[src/rtl/tpm_opstate_ctrl_if.sv]
// Command/response bus between the TPM command dispatcher (master) and the
// operational-state controller (slave).
interface tpm_opstate_ctrl_if;
  // A command transfers on a clock edge where cmd_valid and cmd_ready are both
  // high; the master holds cmd_* stable while cmd_valid waits for cmd_ready.
  // rsp_valid is a single-cycle pulse with no back-pressure, and rsp_rc holds
  // its value until the next pulse.
  logic        cmd_valid;
  logic        cmd_ready;
  logic [31:0] cmd_cc;
  logic [32:0] cmd_param;
  logic [31:0] auth_hierarchy;
  logic [7:0]  locality;
  logic        rsp_valid;
  logic [31:0] rsp_rc;

  modport master (
    output cmd_valid, cmd_cc, cmd_param, auth_hierarchy, locality,
    input  cmd_ready, rsp_valid, rsp_rc
  );

  modport slave (
    input  cmd_valid, cmd_cc, cmd_param, auth_hierarchy, locality,
    output cmd_ready, rsp_valid, rsp_rc
  );
endinterface

[src/rtl/tpm_opstate_ctrl.sv]
// TPM lifecycle FSM and hierarchy-enable owner; resolves management commands
// locally and forwards everything else to the execution engine.
module tpm_opstate_ctrl #(
  parameter int unsigned NUM_TESTS     = 40,
  parameter int unsigned TEST_W        = 16,
  parameter int unsigned ST_TIMEOUT    = 1024,
  parameter logic [7:0]  PLAT_LOCALITY = 8'h01
) (
  input  logic              clock,
  input  logic              reset_n,
  tpm_opstate_ctrl_if.slave cmd,
  input  logic [15:0]       orderly_in,
  input  logic              nv_ph_enable_nv,
  input  logic              nv_sh_enable,
  input  logic              nv_eh_enable,
  input  logic              init_done,
  output logic              exec_start,
  input  logic              exec_done,
  input  logic [31:0]       exec_rc,
  input  logic              test_done,
  input  logic [TEST_W-1:0] tests_run,
  input  logic [TEST_W-1:0] tests_passed,
  input  logic [TEST_W-1:0] untested,
  output logic [2:0]        op_state,
  output logic [2:0]        startup_type,
  output logic              ph_enable,
  output logic              ph_enable_nv,
  output logic              sh_enable,
  output logic              eh_enable,
  output logic [15:0]       shutdown_save
);

  typedef enum logic [2:0] {
    S_POWER_OFF   = 3'd0,
    S_INIT        = 3'd1,
    S_STARTUP     = 3'd2,
    S_OPERATIONAL = 3'd3,
    S_SELF_TEST   = 3'd4,
    S_FAILURE     = 3'd5,
    S_SHUTDOWN    = 3'd6
  } state_t;

  localparam logic [31:0] CC_HIER_CTRL     = 32'h0000_0121;
  localparam logic [31:0] CC_INC_SELF_TEST = 32'h0000_0142;
  localparam logic [31:0] CC_SELF_TEST     = 32'h0000_0143;
  localparam logic [31:0] CC_STARTUP       = 32'h0000_0144;
  localparam logic [31:0] CC_SHUTDOWN      = 32'h0000_0145;
  localparam logic [31:0] CC_GET_CAP       = 32'h0000_017A;
  localparam logic [31:0] CC_GET_TEST_RES  = 32'h0000_017C;

  localparam logic [31:0] RC_SUCCESS    = 32'h0000_0000;
  localparam logic [31:0] RC_VALUE      = 32'h0000_0084;
  localparam logic [31:0] RC_INITIALIZE = 32'h0000_0100;
  localparam logic [31:0] RC_FAILURE    = 32'h0000_0101;
  localparam logic [31:0] RC_AUTH_TYPE  = 32'h0000_0124;
  localparam logic [31:0] RC_LOCALITY   = 32'h0000_0907;
  localparam logic [31:0] RC_TESTING    = 32'h0000_090A;

  localparam logic [31:0] RH_OWNER       = 32'h4000_0001;
  localparam logic [31:0] RH_ENDORSEMENT = 32'h4000_000B;
  localparam logic [31:0] RH_PLATFORM    = 32'h4000_000C;
  localparam logic [31:0] RH_PLATFORM_NV = 32'h4000_000D;

  localparam logic [2:0] SU_RESET   = 3'd1;
  localparam logic [2:0] SU_RESTART = 3'd2;
  localparam logic [2:0] SU_RESUME  = 3'd3;

  localparam int unsigned WD_W = $clog2(ST_TIMEOUT);

  state_t            state;
  logic              fwd_wait;
  logic              st_full;
  logic [WD_W-1:0]   wd_cnt;
  logic              accept;
  logic [15:0]       su;
  logic [31:0]       hc_target;
  logic              yes_no;
  logic              st_complete;

  assign op_state    = state;
  assign su          = cmd.cmd_param[15:0];
  assign hc_target   = cmd.cmd_param[32:1];
  assign yes_no      = cmd.cmd_param[0];
  assign st_complete = st_full ? (tests_passed == TEST_W'(NUM_TESTS)) : (untested == '0);

  assign cmd.cmd_ready = (state == S_INIT || state == S_OPERATIONAL || state == S_FAILURE)
                         && !fwd_wait && !cmd.rsp_valid;
  assign accept        = cmd.cmd_valid && cmd.cmd_ready;

  always_ff @(posedge clock or negedge reset_n) begin
    if (!reset_n) begin
      state         <= S_POWER_OFF;
      startup_type  <= 3'd0;
      ph_enable     <= 1'b0;
      ph_enable_nv  <= 1'b0;
      sh_enable     <= 1'b0;
      eh_enable     <= 1'b0;
      shutdown_save <= 16'd0;
      cmd.rsp_valid <= 1'b0;
      cmd.rsp_rc    <= 32'd0;
      exec_start    <= 1'b0;
      fwd_wait      <= 1'b0;
      st_full       <= 1'b0;
      wd_cnt        <= '0;
    end else begin
      cmd.rsp_valid <= 1'b0;
      exec_start    <= 1'b0;

      // The engine's done is only trusted once the start pulse has dropped.
      if (fwd_wait && !exec_start && exec_done) begin
        fwd_wait      <= 1'b0;
        cmd.rsp_valid <= 1'b1;
        cmd.rsp_rc    <= exec_rc;
      end

      case (state)
        S_POWER_OFF: state <= S_INIT;

        S_INIT: begin
          if (accept) begin
            if (cmd.cmd_cc != CC_STARTUP) begin
              cmd.rsp_valid <= 1'b1;
              cmd.rsp_rc    <= RC_INITIALIZE;
            end else if (su > 16'd1 || (su == 16'd1 && orderly_in != 16'd1)) begin
              cmd.rsp_valid <= 1'b1;
              cmd.rsp_rc    <= RC_VALUE;
            end else begin
              state     <= S_STARTUP;
              ph_enable <= 1'b1;
              if (orderly_in == 16'd1 && su == 16'd1) begin
                startup_type <= SU_RESUME;
                ph_enable_nv <= nv_ph_enable_nv;
                sh_enable    <= nv_sh_enable;
                eh_enable    <= nv_eh_enable;
              end else begin
                startup_type <= (orderly_in == 16'd1) ? SU_RESTART : SU_RESET;
                ph_enable_nv <= 1'b1;
                sh_enable    <= 1'b1;
                eh_enable    <= 1'b1;
              end
            end
          end
        end

        S_STARTUP: begin
          if (init_done) begin
            state         <= S_OPERATIONAL;
            startup_type  <= 3'd0;
            cmd.rsp_valid <= 1'b1;
            cmd.rsp_rc    <= RC_SUCCESS;
          end
        end

        S_OPERATIONAL: begin
          if (accept) begin
            if (cmd.cmd_cc == CC_SELF_TEST || cmd.cmd_cc == CC_INC_SELF_TEST) begin
              st_full    <= yes_no;
              exec_start <= 1'b1;
              wd_cnt     <= '0;
              state      <= S_SELF_TEST;
            end else if (cmd.cmd_cc == CC_SHUTDOWN) begin
              cmd.rsp_valid <= 1'b1;
              if (su > 16'd1) begin
                cmd.rsp_rc <= RC_VALUE;
              end else begin
                cmd.rsp_rc    <= RC_SUCCESS;
                shutdown_save <= su;
                state         <= S_SHUTDOWN;
              end
            end else if (cmd.cmd_cc == CC_HIER_CTRL) begin
              cmd.rsp_valid <= 1'b1;
              cmd.rsp_rc    <= RC_AUTH_TYPE;
              if (cmd.locality != PLAT_LOCALITY) begin
                cmd.rsp_rc <= RC_LOCALITY;
              end else if (cmd.auth_hierarchy == RH_PLATFORM) begin
                cmd.rsp_rc <= RC_SUCCESS;
                if (hc_target == RH_ENDORSEMENT)            eh_enable    <= yes_no;
                else if (hc_target == RH_OWNER)             sh_enable    <= yes_no;
                else if (hc_target == RH_PLATFORM_NV)       ph_enable_nv <= yes_no;
                else if (hc_target == RH_PLATFORM && !yes_no) ph_enable  <= 1'b0;
                else                                        cmd.rsp_rc   <= RC_VALUE;
              end else if (cmd.auth_hierarchy == RH_OWNER) begin
                if (hc_target == RH_OWNER && !yes_no) begin
                  sh_enable  <= 1'b0;
                  cmd.rsp_rc <= RC_SUCCESS;
                end
              end else if (cmd.auth_hierarchy == RH_ENDORSEMENT) begin
                if (hc_target == RH_ENDORSEMENT && !yes_no) begin
                  eh_enable  <= 1'b0;
                  cmd.rsp_rc <= RC_SUCCESS;
                end
              end
            end else begin
              exec_start <= 1'b1;
              fwd_wait   <= 1'b1;
            end
          end
        end

        S_SELF_TEST: begin
          // A test_done landing on the timeout cycle still takes priority.
          if (test_done) begin
            cmd.rsp_valid <= 1'b1;
            if (tests_passed != tests_run) begin
              state      <= S_FAILURE;
              cmd.rsp_rc <= RC_FAILURE;
            end else begin
              state      <= S_OPERATIONAL;
              cmd.rsp_rc <= st_complete ? exec_rc : RC_TESTING;
            end
          end else if (wd_cnt == WD_W'(ST_TIMEOUT - 1)) begin
            state         <= S_FAILURE;
            cmd.rsp_valid <= 1'b1;
            cmd.rsp_rc    <= RC_FAILURE;
          end else begin
            wd_cnt <= wd_cnt + 1'b1;
          end
        end

        S_FAILURE: begin
          if (accept) begin
            if (cmd.cmd_cc == CC_GET_TEST_RES || cmd.cmd_cc == CC_GET_CAP) begin
              exec_start <= 1'b1;
              fwd_wait   <= 1'b1;
            end else begin
              cmd.rsp_valid <= 1'b1;
              cmd.rsp_rc    <= RC_FAILURE;
            end
          end
        end

        S_SHUTDOWN: state <= S_INIT;

        default: state <= S_FAILURE;
      endcase
    end
  end

endmodule

[src/flat_wrapper.sv]
// flat-port wrapper written by rule: the top's interface ports become plain ports
module tpm_opstate_ctrl_flat 
#(
  parameter int unsigned NUM_TESTS     = 40,
  parameter int unsigned TEST_W        = 16,
  parameter int unsigned ST_TIMEOUT    = 1024,
  parameter logic [7:0]  PLAT_LOCALITY = 8'h01
)
  (clock, reset_n, orderly_in, nv_ph_enable_nv, nv_sh_enable, nv_eh_enable, init_done, exec_start, exec_done, exec_rc, test_done, tests_run, tests_passed, untested, op_state, startup_type, ph_enable, ph_enable_nv, sh_enable, eh_enable, shutdown_save, cmd_cmd_valid, cmd_cmd_cc, cmd_cmd_param, cmd_auth_hierarchy, cmd_locality, cmd_cmd_ready, cmd_rsp_valid, cmd_rsp_rc);
  tpm_opstate_ctrl_if cmd_i ();
  input  logic clock;
  input  logic reset_n;
  input  logic [15:0] orderly_in;
  input  logic nv_ph_enable_nv;
  input  logic nv_sh_enable;
  input  logic nv_eh_enable;
  input  logic init_done;
  output logic exec_start;
  input  logic exec_done;
  input  logic [31:0] exec_rc;
  input  logic test_done;
  input  logic [TEST_W-1:0] tests_run;
  input  logic [TEST_W-1:0] tests_passed;
  input  logic [TEST_W-1:0] untested;
  output logic [2:0] op_state;
  output logic [2:0] startup_type;
  output logic ph_enable;
  output logic ph_enable_nv;
  output logic sh_enable;
  output logic eh_enable;
  output logic [15:0] shutdown_save;
  input wire logic [$bits(cmd_i.cmd_valid)-1:0] cmd_cmd_valid;
  input wire logic [$bits(cmd_i.cmd_cc)-1:0] cmd_cmd_cc;
  input wire logic [$bits(cmd_i.cmd_param)-1:0] cmd_cmd_param;
  input wire logic [$bits(cmd_i.auth_hierarchy)-1:0] cmd_auth_hierarchy;
  input wire logic [$bits(cmd_i.locality)-1:0] cmd_locality;
  output wire logic [$bits(cmd_i.cmd_ready)-1:0] cmd_cmd_ready;
  output wire logic [$bits(cmd_i.rsp_valid)-1:0] cmd_rsp_valid;
  output wire logic [$bits(cmd_i.rsp_rc)-1:0] cmd_rsp_rc;
  assign cmd_i.cmd_valid = cmd_cmd_valid;
  assign cmd_i.cmd_cc = cmd_cmd_cc;
  assign cmd_i.cmd_param = cmd_cmd_param;
  assign cmd_i.auth_hierarchy = cmd_auth_hierarchy;
  assign cmd_i.locality = cmd_locality;
  assign cmd_cmd_ready = cmd_i.cmd_ready;
  assign cmd_rsp_valid = cmd_i.rsp_valid;
  assign cmd_rsp_rc = cmd_i.rsp_rc;
  tpm_opstate_ctrl #(.NUM_TESTS(NUM_TESTS), .TEST_W(TEST_W), .ST_TIMEOUT(ST_TIMEOUT), .PLAT_LOCALITY(PLAT_LOCALITY)) u_core (.clock(clock), .reset_n(reset_n), .cmd(cmd_i), .orderly_in(orderly_in), .nv_ph_enable_nv(nv_ph_enable_nv), .nv_sh_enable(nv_sh_enable), .nv_eh_enable(nv_eh_enable), .init_done(init_done), .exec_start(exec_start), .exec_done(exec_done), .exec_rc(exec_rc), .test_done(test_done), .tests_run(tests_run), .tests_passed(tests_passed), .untested(untested), .op_state(op_state), .startup_type(startup_type), .ph_enable(ph_enable), .ph_enable_nv(ph_enable_nv), .sh_enable(sh_enable), .eh_enable(eh_enable), .shutdown_save(shutdown_save));
endmodule
[config.mk]
export PLATFORM = asap7
export DESIGN_NAME = tpm_opstate_ctrl_flat
export DESIGN_NICKNAME = d
export VERILOG_FILES = /design/src/rtl/tpm_opstate_ctrl_if.sv /design/src/rtl/tpm_opstate_ctrl.sv /design/src/flat_wrapper.sv
export SDC_FILE = /design/constraint.sdc
export NUM_CORES = 1
export LEC_CHECK = 0
export ABC_AREA = 0
export BUFFER_PORTS_ARGS = -buffer_cell BUFx2_ASAP7_75t_R
export CORE_ASPECT_RATIO = 0.9
export CORE_MARGIN = 1.2
export CORE_UTILIZATION = 25
export CORNER = WC
export CTS_CLUSTER_SIZE = 16
export DETAILED_ROUTE_END_ITERATION = 16
export SYNTH_ARGS = -nofsm -noshare
export SYNTH_HDL_FRONTEND = slang
export SYNTH_SLANG_ARGS = --single-unit
[constraint.sdc]
# times in ps, capacitances in fF
create_clock -name clock -period 550 [get_ports clock]
set_input_delay 27.5 -clock clock [delete_from_list [all_inputs] [get_ports clock]]
set_output_delay 27.5 -clock clock [all_outputs]
set_load 1 [all_outputs]
After elaboration in Yosys (flattened, before gate mapping):

Cells that the tools add are included.
Widths: inputs -> output; s select.

* add/subtract/negate cells: 1
* multipliers: 0
* div/mod/pow operators: 0
* $lt $le $gt $ge: 1
* equality and inequality tests: 56
* shifts and indexed selects: 0
* multiplexer cells: 139
* bitwise gates (word level): 3
* reduce and logical (&&, ||, !) cells: 34

Operator list (count)
* $mux 32: 22
* $eq 32x31->1 const B: 7
* $eq 32x9->1 const B: 6
* $pmux 32 s5: 1
* $mux 1: 81
* $mux 3: 16
* $mux 10: 4
* $reduce_and 13->1: 3
* $eq 16x1->1 const B: 2
* $ne 2x2->1 const B: 16
* $ne 32x9->1 const B: 1
* $ne 3x3->1 const B: 10
* $pmux 10 s2: 1
* $mux 9: 2
* $pmux 3 s6: 1
* $eq 16x6->1 const B: 1
* $gt 16x1->1 const B: 1
* $logic_not 16->1: 1
* $mux 8: 2
* $ne 16x1->1 const B: 1
* $ne 16x16->1: 1
* $reduce_and 5->1: 3
* $reduce_and 14->1: 1
* $pmux 1 s2: 6
* 20 further kinds: 44

* register bits after elaboration: 72
* latch bits: 0
* RAM bits: 0
* memory bits (read-only): 0
* input bits: 210
* output and inout bits: 61
* word-level logic and storage cells: 247
* memories: 0

Longest topological paths before layout:

Gate-level depths: netlist of the first run.

* word-level depth: 13
* gate-level depth with buffers: 11
* mapped depth without buffers: 8

Worst setup path after synthesis of the first run:

OpenSTA, ideal clock, no wires.

* path type: register to register
* start point: reg u_core.wd_cnt[0]
* end point: reg, netlist name u_core.cmd.rsp_rc[21]
* library setup time: 10.9 ps
* data arrival time: 578.9 ps
* required time: 539.1 ps
* setup slack: -39.8 ps
* cell stages (with the launch flop): 12
* buffers on the path: 4
* clock period less this slack: 589.8 ps
* cells stage by stage: DFFASRHQNx1 -> BUFx3 -> OR4x1 -> OR4x1 -> NAND2x1 -> OA211x2 -> NAND2x1 -> OR3x2 -> BUFx3 -> BUFx2 -> AO32x1 -> BUFx3

* word-level cells in the longest chain between the ends: 4

RTL lines
* start, declared: line tpm_opstate_ctrl.sv:73 `logic [WD_W-1:0] wd_cnt;`
* start signal, assigned: line tpm_opstate_ctrl.sv:216 `wd_cnt <= wd_cnt + 1'b1;`
* $eq 10x10->1: line tpm_opstate_ctrl.sv:211 `end else if (wd_cnt == WD_W'(ST_TIMEOUT - 1)) begin`
* $mux 32: line tpm_opstate_ctrl.sv:211
* $mux 32: line tpm_opstate_ctrl.sv:202 `if (test_done) begin`
* $pmux 32 s5: line tpm_opstate_ctrl.sv:116 `case (state)`

No other way between the ends.
A chain may end at the register's enable or synchronous reset.

Worst setup path after layout of the first run:

* start point: reg u_core.wd_cnt[1]
* end point: reg, netlist name u_core.cmd.rsp_rc[1]

* word-level cells in the longest chain between the ends: 4

RTL lines (line)
* $eq 10x10->1: tpm_opstate_ctrl.sv:211
* $mux 32: tpm_opstate_ctrl.sv:211
* $mux 32: tpm_opstate_ctrl.sv:202
* $pmux 32 s5: tpm_opstate_ctrl.sv:116

No other way between the ends.

==> results.md, run 1 <==
* Outcome: finished, final reports clean
* Via-to-Cell Ratio at roughly 6.4
* Slew headroom at 0.587
* Sw power at 64.2 uW
* Synthesized area at 72.5 sq um
* Final Util at 0.372
* Worst Setup End Kind: flip-flop
* Worst hold path depth at 3
* First DRT Iteration DRCs at 216
* Placed wire-length estimate at 1.81 mm
* Filler-free cell count of the finished design at 1117
* Fin crit share at 0.989
* IR drop worst, VDD at between 0.0009 and 0.001 V
* R2r worst-path depth at 9
* M4 WL at 311 um
* Setup Crit Path Kind: reg -> reg
* DR WL M3 at 854 um
* MaxCap Viol Count at 0
* Setup TNS at 0 ps
* Library cells used by synthesis at 41
* Top FF cell, synth: DFFASRHQNx1
* Seq/Total Area, Yosys at 0.371
* RePlAce Congestion at between 0.5 and 0.6
* Antenna Nets Post-Route at 0
* Top Ports at approximately 270
* TritonRoute pass-1 iters at 4
* Worst min path class: in -> reg
* Slew Viols, Final at 0
* Total gr overflow at 0
* Pwr/cell area at 2010 nW/um^2
* CORE AREA at 285 sq um
* Sequential power share at 0.388
* Final WS setup at 6.20 ps
* Final Setup Violations at 0
* ANT cells at 0
* Most numerous cell in the Yosys netlist: INVx1
* DP Worst Slack at -26.3 ps
* Buffers added on ports at 269
* Worst-Margin Slew at 132 ps
* Internal power at 147 uW
* Max clock buf depth at 2
* RR Startpoint: u_core.wd_cnt[1]$_DFFE_PN0P_
* Worst hold endpoint: u_core.cmd.rsp_rc[11]$_DFF_PN0_
* Reg-to-reg critical path endpoint: u_core.cmd.rsp_rc[1]$_DFF_PN0_
* CTS tree: done
* Area growth syn-to-layout at 46.1%
* Final #Nets at around 1200
* Critical Path Start Type: flip-flop
* Initial Utilization at 0.255
* Worst R2R Setup Slack at 6 ps
* DP Area at 98.7 sq um
* Final WL at 2.22 mm
* Worst hold start: exec_rc[11]
* Clock Power Share at 0.381
* Top cells by area, synth: DFFASRHQNx1 (37%), INVx1 (5.8%), OR4x1 (4.9%), AO32x1 (4.5%), NOR2x1 (4.3%)
* RSZ-0062 raised after global routing: yes
* Worst hold slack at 8.78 ps
* Synth Area per Inst at 0.127 sq um
* Gate power share at 0.231
* Root buffer cell: BUFx4
* Residual DRC at 0
* Sink Count at 71
* Num CTS Buffers at 9
* Final Cell Area at 106 sq um
* M2 wire length at 894 um
* List of most frequent post-synthesis cells: INVx1 (97), DFFASRHQNx1 (71), NOR2x1 (36)
* Pleak at 1260 nW
* DP Cell Count at 1033
* Max FO, Critical Path at 7
* Post-synth ARST share at 1.00
* GR Util All Layers at 0.0689
* Pin count of the biggest net entering global routing at 47
* Clk slew on worst S/H paths at 37 ps
* Cells after Synth at 570
* Worst Path Required at 638 ps
* Via count at between 7000 and 8000
* Tot Pwr at ~210 uW
* Final Hold Viols at 0
* WL/cell at 1.99 um
* Die area at 378 sq um
* Die Y at between 15 and 20 um
* Clk_skew at between 6 and 7 ps
* Rows at 59
* Critical path data arrival time at around 630 ps
* Share of cells above drive strength 1 at 0.501
* Switching Share at 0.301
* Fmax at 1840 MHz
* Yosys warns at 1
* H-Tree Level Count at 3
* First-pass GRT wire length at 3.34 mm
* Vias in the first global route at 6714
* Die extent in x at between 20 and 25 um
* Yosys reg bits at 71
* Final min period at 544 ps
* Worst-Skew Late Latency at 93 ps
* Area leader, netlist: DFFASRHQNx1
* Post-synth top area share at 0.371
cell type report:
type	instances	area (sq um)
timing repair buffer	392	29.2
inverter	99	4.36
fill	1411	179
tie	72	3.15
clock inverter	4	0.350
clock buffer	11	1.30
sequential	71	26.9
multi-input combinational	350	37.3
tap	118	3.44
critical path, stage by stage (launching register included):
cell         delay, ps
DFFASRHQNx1         99
OR4x1               70
OR4x1               69
NAND2x1             28
OA211x2             47
NAND2x1             17
OR3x2               72
BUFx12f             36
OA211x2             52
OR3x1               45
logic make-up after synthesis:
group / Yosys count / share of synthesized area
other: 2 / 0.00121
XOR/XNOR: 17 / 0.0376
AND/OR/NAND/NOR: 214 / 0.289
AO/OA/AOI/OAI: 118 / 0.183
buffers and inverters: 148 / 0.118
flip-flops: 71 / 0.371
routing by layer:
metal  up-vias  track usage  part of all wire
M1        2779            -                 -
M2        3673        0.164              0.40
M3         551        0.111              0.38
M4         120       0.0351              0.14
M5           0       0.0342             0.073
M6           0            0                 0
M7           -            0                 0
power by group through the flow:
stage / clock (mW) / combinational, mW / sequential [mW]
final: 0.0812 / 0.0491 / 0.0825
after detailed placement: 0 / 0.0420 / 0.0851
after global routing: 0.0880 / 0.0518 / 0.0824
after floorplan: 0 / 0.0158 / 0.0850
after CTS: 0.0828 / 0.0480 / 0.0825
after global placement: 0 / 0.0418 / 0.0851
placed cells by master (no fill, tap or decap), types with 2 or more instances in the layout:
master and n:
BUFx2 379, INVx1 97, DFFASRHQNx1 71, TIEHIx1 71, NOR2x1 36, OR4x1 35
OR3x1 30, AO21x1 29, AO32x1 28, OR5x1 25, NAND2x1 21, AND2x2 20
OA21x2 20, XNOR2x2 17, OAI21x1 13, BUFx4 10, OR2x2 9, AND3x1 9
AOI21x1 9, OA211x2 8, AND5x1 7, BUFx3 7, AND4x1 6, NOR3x1 6
OR4x2 4, BUFx6f 4, INVx2 2, OAI22x1 2, AO21x2 2, AO221x1 2
AO31x2 2, INVx5 2, INVx3 2
repair_timing:
item | in CTS | in global routing
pin swaps | 0 | 11
setup buffers | 1 | 5
hold buffers | 59 | 2
setup endpoints to repair | 22 | 21
hold endpoints to repair | 76 | 2
gates cloned | 1 | 1
worst max path at each step:
| stage | start | end | cells after the start | slack [ps] |
|---|---|---|---|---|
| finish | u_core.wd_cnt[1]$_DFFE_PN0P_ | u_core.cmd.rsp_rc[1]$_DFF_PN0_ | 9 | 6 |
| CTS | u_core.wd_cnt[7]$_DFFE_PN0P_ | u_core.cmd.rsp_rc[1]$_DFF_PN0_ | 9 | -1 |
| floorplan | u_core.wd_cnt[0]$_DFFE_PN0P_ | u_core.cmd.rsp_rc[22]$_DFF_PN0_ | 11 | -34 |
| global placement | cmd_cmd_cc[17] | u_core.cmd.rsp_rc[1]$_DFF_PN0_ | 11 | -22 |
| global route | u_core.wd_cnt[1]$_DFFE_PN0P_ | u_core.cmd.rsp_rc[1]$_DFF_PN0_ | 9 | -2 |
| detailed placement | cmd_cmd_cc[17] | u_core.cmd.rsp_rc[1]$_DFF_PN0_ | 11 | -26 |
sequential cells by signal, indices dropped and copies added, names as in the netlist:
| register | count |
|---|---|
| u_core.eh_enable | 1 |
| u_core.op_state | 3 |
| u_core.ph_enable_nv | 1 |
| u_core.shutdown_save | 16 |
| u_core.fwd_wait | 1 |
| u_core.cmd.rsp_rc | 32 |
| u_core.ph_enable | 1 |
| u_core.exec_start | 1 |
| u_core.cmd.rsp_valid | 1 |
| u_core.startup_type | 2 |
| u_core.wd_cnt | 10 |
| u_core.sh_enable | 1 |
| u_core.st_full | 1 |
(Power assumes the default switching activity.)
==> inputs of run 2 (changes only) <==
clock period = 570 ps   (was 550 ps; I/O delays follow)
==> results.md, run 2 (same netlist as run 1, synthesis figures left out) <==
* Outcome: finished, final reports clean
* Fillers at 1396
* Placed wire-length estimate at 1.82 mm
* Critical path buffers and inverters at 1
* Fin crit share at 0.965
* Max FO, Critical Path at 9
* H-Tree Level Count at 3
* Final min period at 550 ps
* Critical path data arrival time at 619 ps
* Die Y at 18.6 um
* Die extent in x at 20.4 um
* Largest stage delay, worst path at roughly 110 ps
* Initial Utilization at 0.255
* Total gr overflow at 0
* Critical Path Start Type: flip-flop
* Clk slew on worst S/H paths at 36 ps
* Final Hold Viols at 0
* Slew headroom at 0.584
* First-pass GRT wire length at 3.36 mm
* Top Ports at 271
* First DRT Iteration DRCs at between 100 and 150
* Rows at between 50 and 60
* Clk_skew at a little under 7 ps
* Final #Nets at 1190
* RePlAce Congestion at 0.563
* Worst Path Required at 639 ps
* Slew Viols, Final at 0
* Setup Crit Path Kind: reg -> reg
* Final Cell Area at 105 sq um
* Max clock buf depth at 2
* Commonest non-fill, non-tap cell in the layout: BUFx2
* Pwr/cell area at 1960 nW/um^2
* TritonRoute pass-1 iters at 4
* Critical path, cell by cell: OR2x2 -> AND5x1 -> BUFx2 -> AND2x2 -> AND5x1 -> OR2x2 -> AO221x1 -> OA31x2 -> OA21x2
* Biggest regs: u_core.cmd.rsp_rc x32, u_core.shutdown_save x16, u_core.wd_cnt x10
* Final WL at approximately 2.2 mm
* Via-to-Cell Ratio at 6.34
* Residual DRC at 0
* Fmax at 1820 MHz
* CORE AREA at approximately 280 sq um
* M4 WL at 295 um
* IR drop worst, VDD at 0.000778 V
* Buffers added on ports at 269
* Pin count of the biggest net entering global routing at 38
* Final Util at 0.367
* ANT cells at 0
* Worst Setup End Kind: flip-flop
* Final Setup Violations at 0
* Worst min path class: in -> reg
* Die area at 378 sq um
* Vias in the first global route at 6774
* Worst path top cell family by delay: simple AND/OR/NAND/NOR gates
* WL/cell at 1.98 um
* Sink Count at 71
* Num CTS Buffers at 9
* RSZ-0062 raised after global routing: no
* Setup TNS at 0 ps
* Antenna Nets Post-Route at 0
* MaxCap Viol Count at 0
* Root buffer cell: BUFx4
* Via count at 6989
* Worst-Skew Late Latency at a little over 90 ps
* Max FFs per register at 32
* DR WL M3 at 835 um
* M2 wire length at approximately 890 um
* Area growth syn-to-layout at 44.2%
* DP Area at 98.2 sq um
* Slowest CP cell: DFFASRHQNx1
* GR Util All Layers at 0.0693
* Biggest register: u_core.cmd.rsp_rc
* Pleak at approximately 1200 nW
* CTS tree: done
* Share of cells above drive strength 1 at 0.492
* Worst-Margin Slew at 133 ps
* Most frequent cells in the layout: BUFx2 (370), INVx1 (97), DFFASRHQNx1 (71), TIEHIx1 (71), NOR2x1 (36)
run 2: changes by cell type in the layout (fill, tap and decap cells not counted), sizes merged:
cell,before,now
INV,103,101
AO21,31,30
BUF,403,391
run 2: metal layers:
metal / vias to the layer above / global-route usage
M7: - / 0
M6: 0 / 0
M5: 2 / 0.0315
M4: 121 / 0.0383
M3: 532 / 0.114
M2: 3587 / 0.162
M1: 2747 / -
run 2: tightest hold or removal path, cell delays in order:
cell     delay (ps)
BUFx2            26
AO21x1           28
NAND2x1          10
OA21x2           34
run 2: cell type report:
type / count / area, sq um / area share
timing repair buffer: 378 / 28.0 / 0.268
sequential: 71 / 26.9 / 0.257
tap: 118 / 3.44 / 0.0329
tie: 72 / 3.15 / 0.0301
clock inverter: 2 / 0.160 / 0.00153
clock buffer: 13 / 1.55 / 0.0148
inverter: 99 / 4.36 / 0.0417
multi-input combinational: 349 / 37.0 / 0.354
run 2: what timing repair did:
action / in CTS / in global routing
setup buffers: 0 / 2
setup endpoints to repair: 0 / 4
hold buffers: 61 / 0
endpoints found under the hold margin: 76 / 0
run 2: per-stage QoR:
stage / hold slack [ps] / total power [mW] / cells / worst slack [ps]
after floorplan: 0.252 / 0.0973 / 640 / -14.6
after global placement: 63.2 / 0.122 / 1024 / -3.66
after detailed placement: 63.6 / 0.122 / 1024 / -5.53
after CTS: 3.49 / 0.207 / 1100 / 3.06
after global routing: 2.84 / 0.214 / 1102 / 6.78
final: 7.62 / 0.205 / 1102 / 20.2
run 2: report_power, final:
part / leakage (nW) / switching (mW) / internal [mW] / total (mW)
sequential: 171 / 0.000151 / 0.0794 / 0.0797
combinational: 1040 / 0.0185 / 0.0266 / 0.0461
clock: 29.1 / 0.0399 / 0.0397 / 0.0796
total: 1240 / 0.0585 / 0.146 / 0.205
run 2: path summary, 6_finish.rpt:
kind | endpoint | startpoint | slack (ps) | depth (start not counted)
max | u_core.cmd.rsp_rc[8]$_DFF_PN0_ | u_core.op_state[1]$_DFFE_PN0P_ | 20 | 9
min | u_core.op_state[2]$_DFFE_PN0P_ | test_done | 8 | 4
max reg2reg | u_core.cmd.rsp_rc[8]$_DFF_PN0_ | u_core.op_state[1]$_DFFE_PN0P_ | 20 | 9
min reg2reg | u_core.sh_enable$_DFFE_PN0P_ | u_core.sh_enable$_DFFE_PN0P_ | 86 | 1
max in group asynchronous | u_core.wd_cnt[0]$_DFFE_PN0P_ | reset_n | 486 | 5
min in group asynchronous | u_core.shutdown_save[10]$_DFFE_PN0P_ | reset_n | 24 | 5
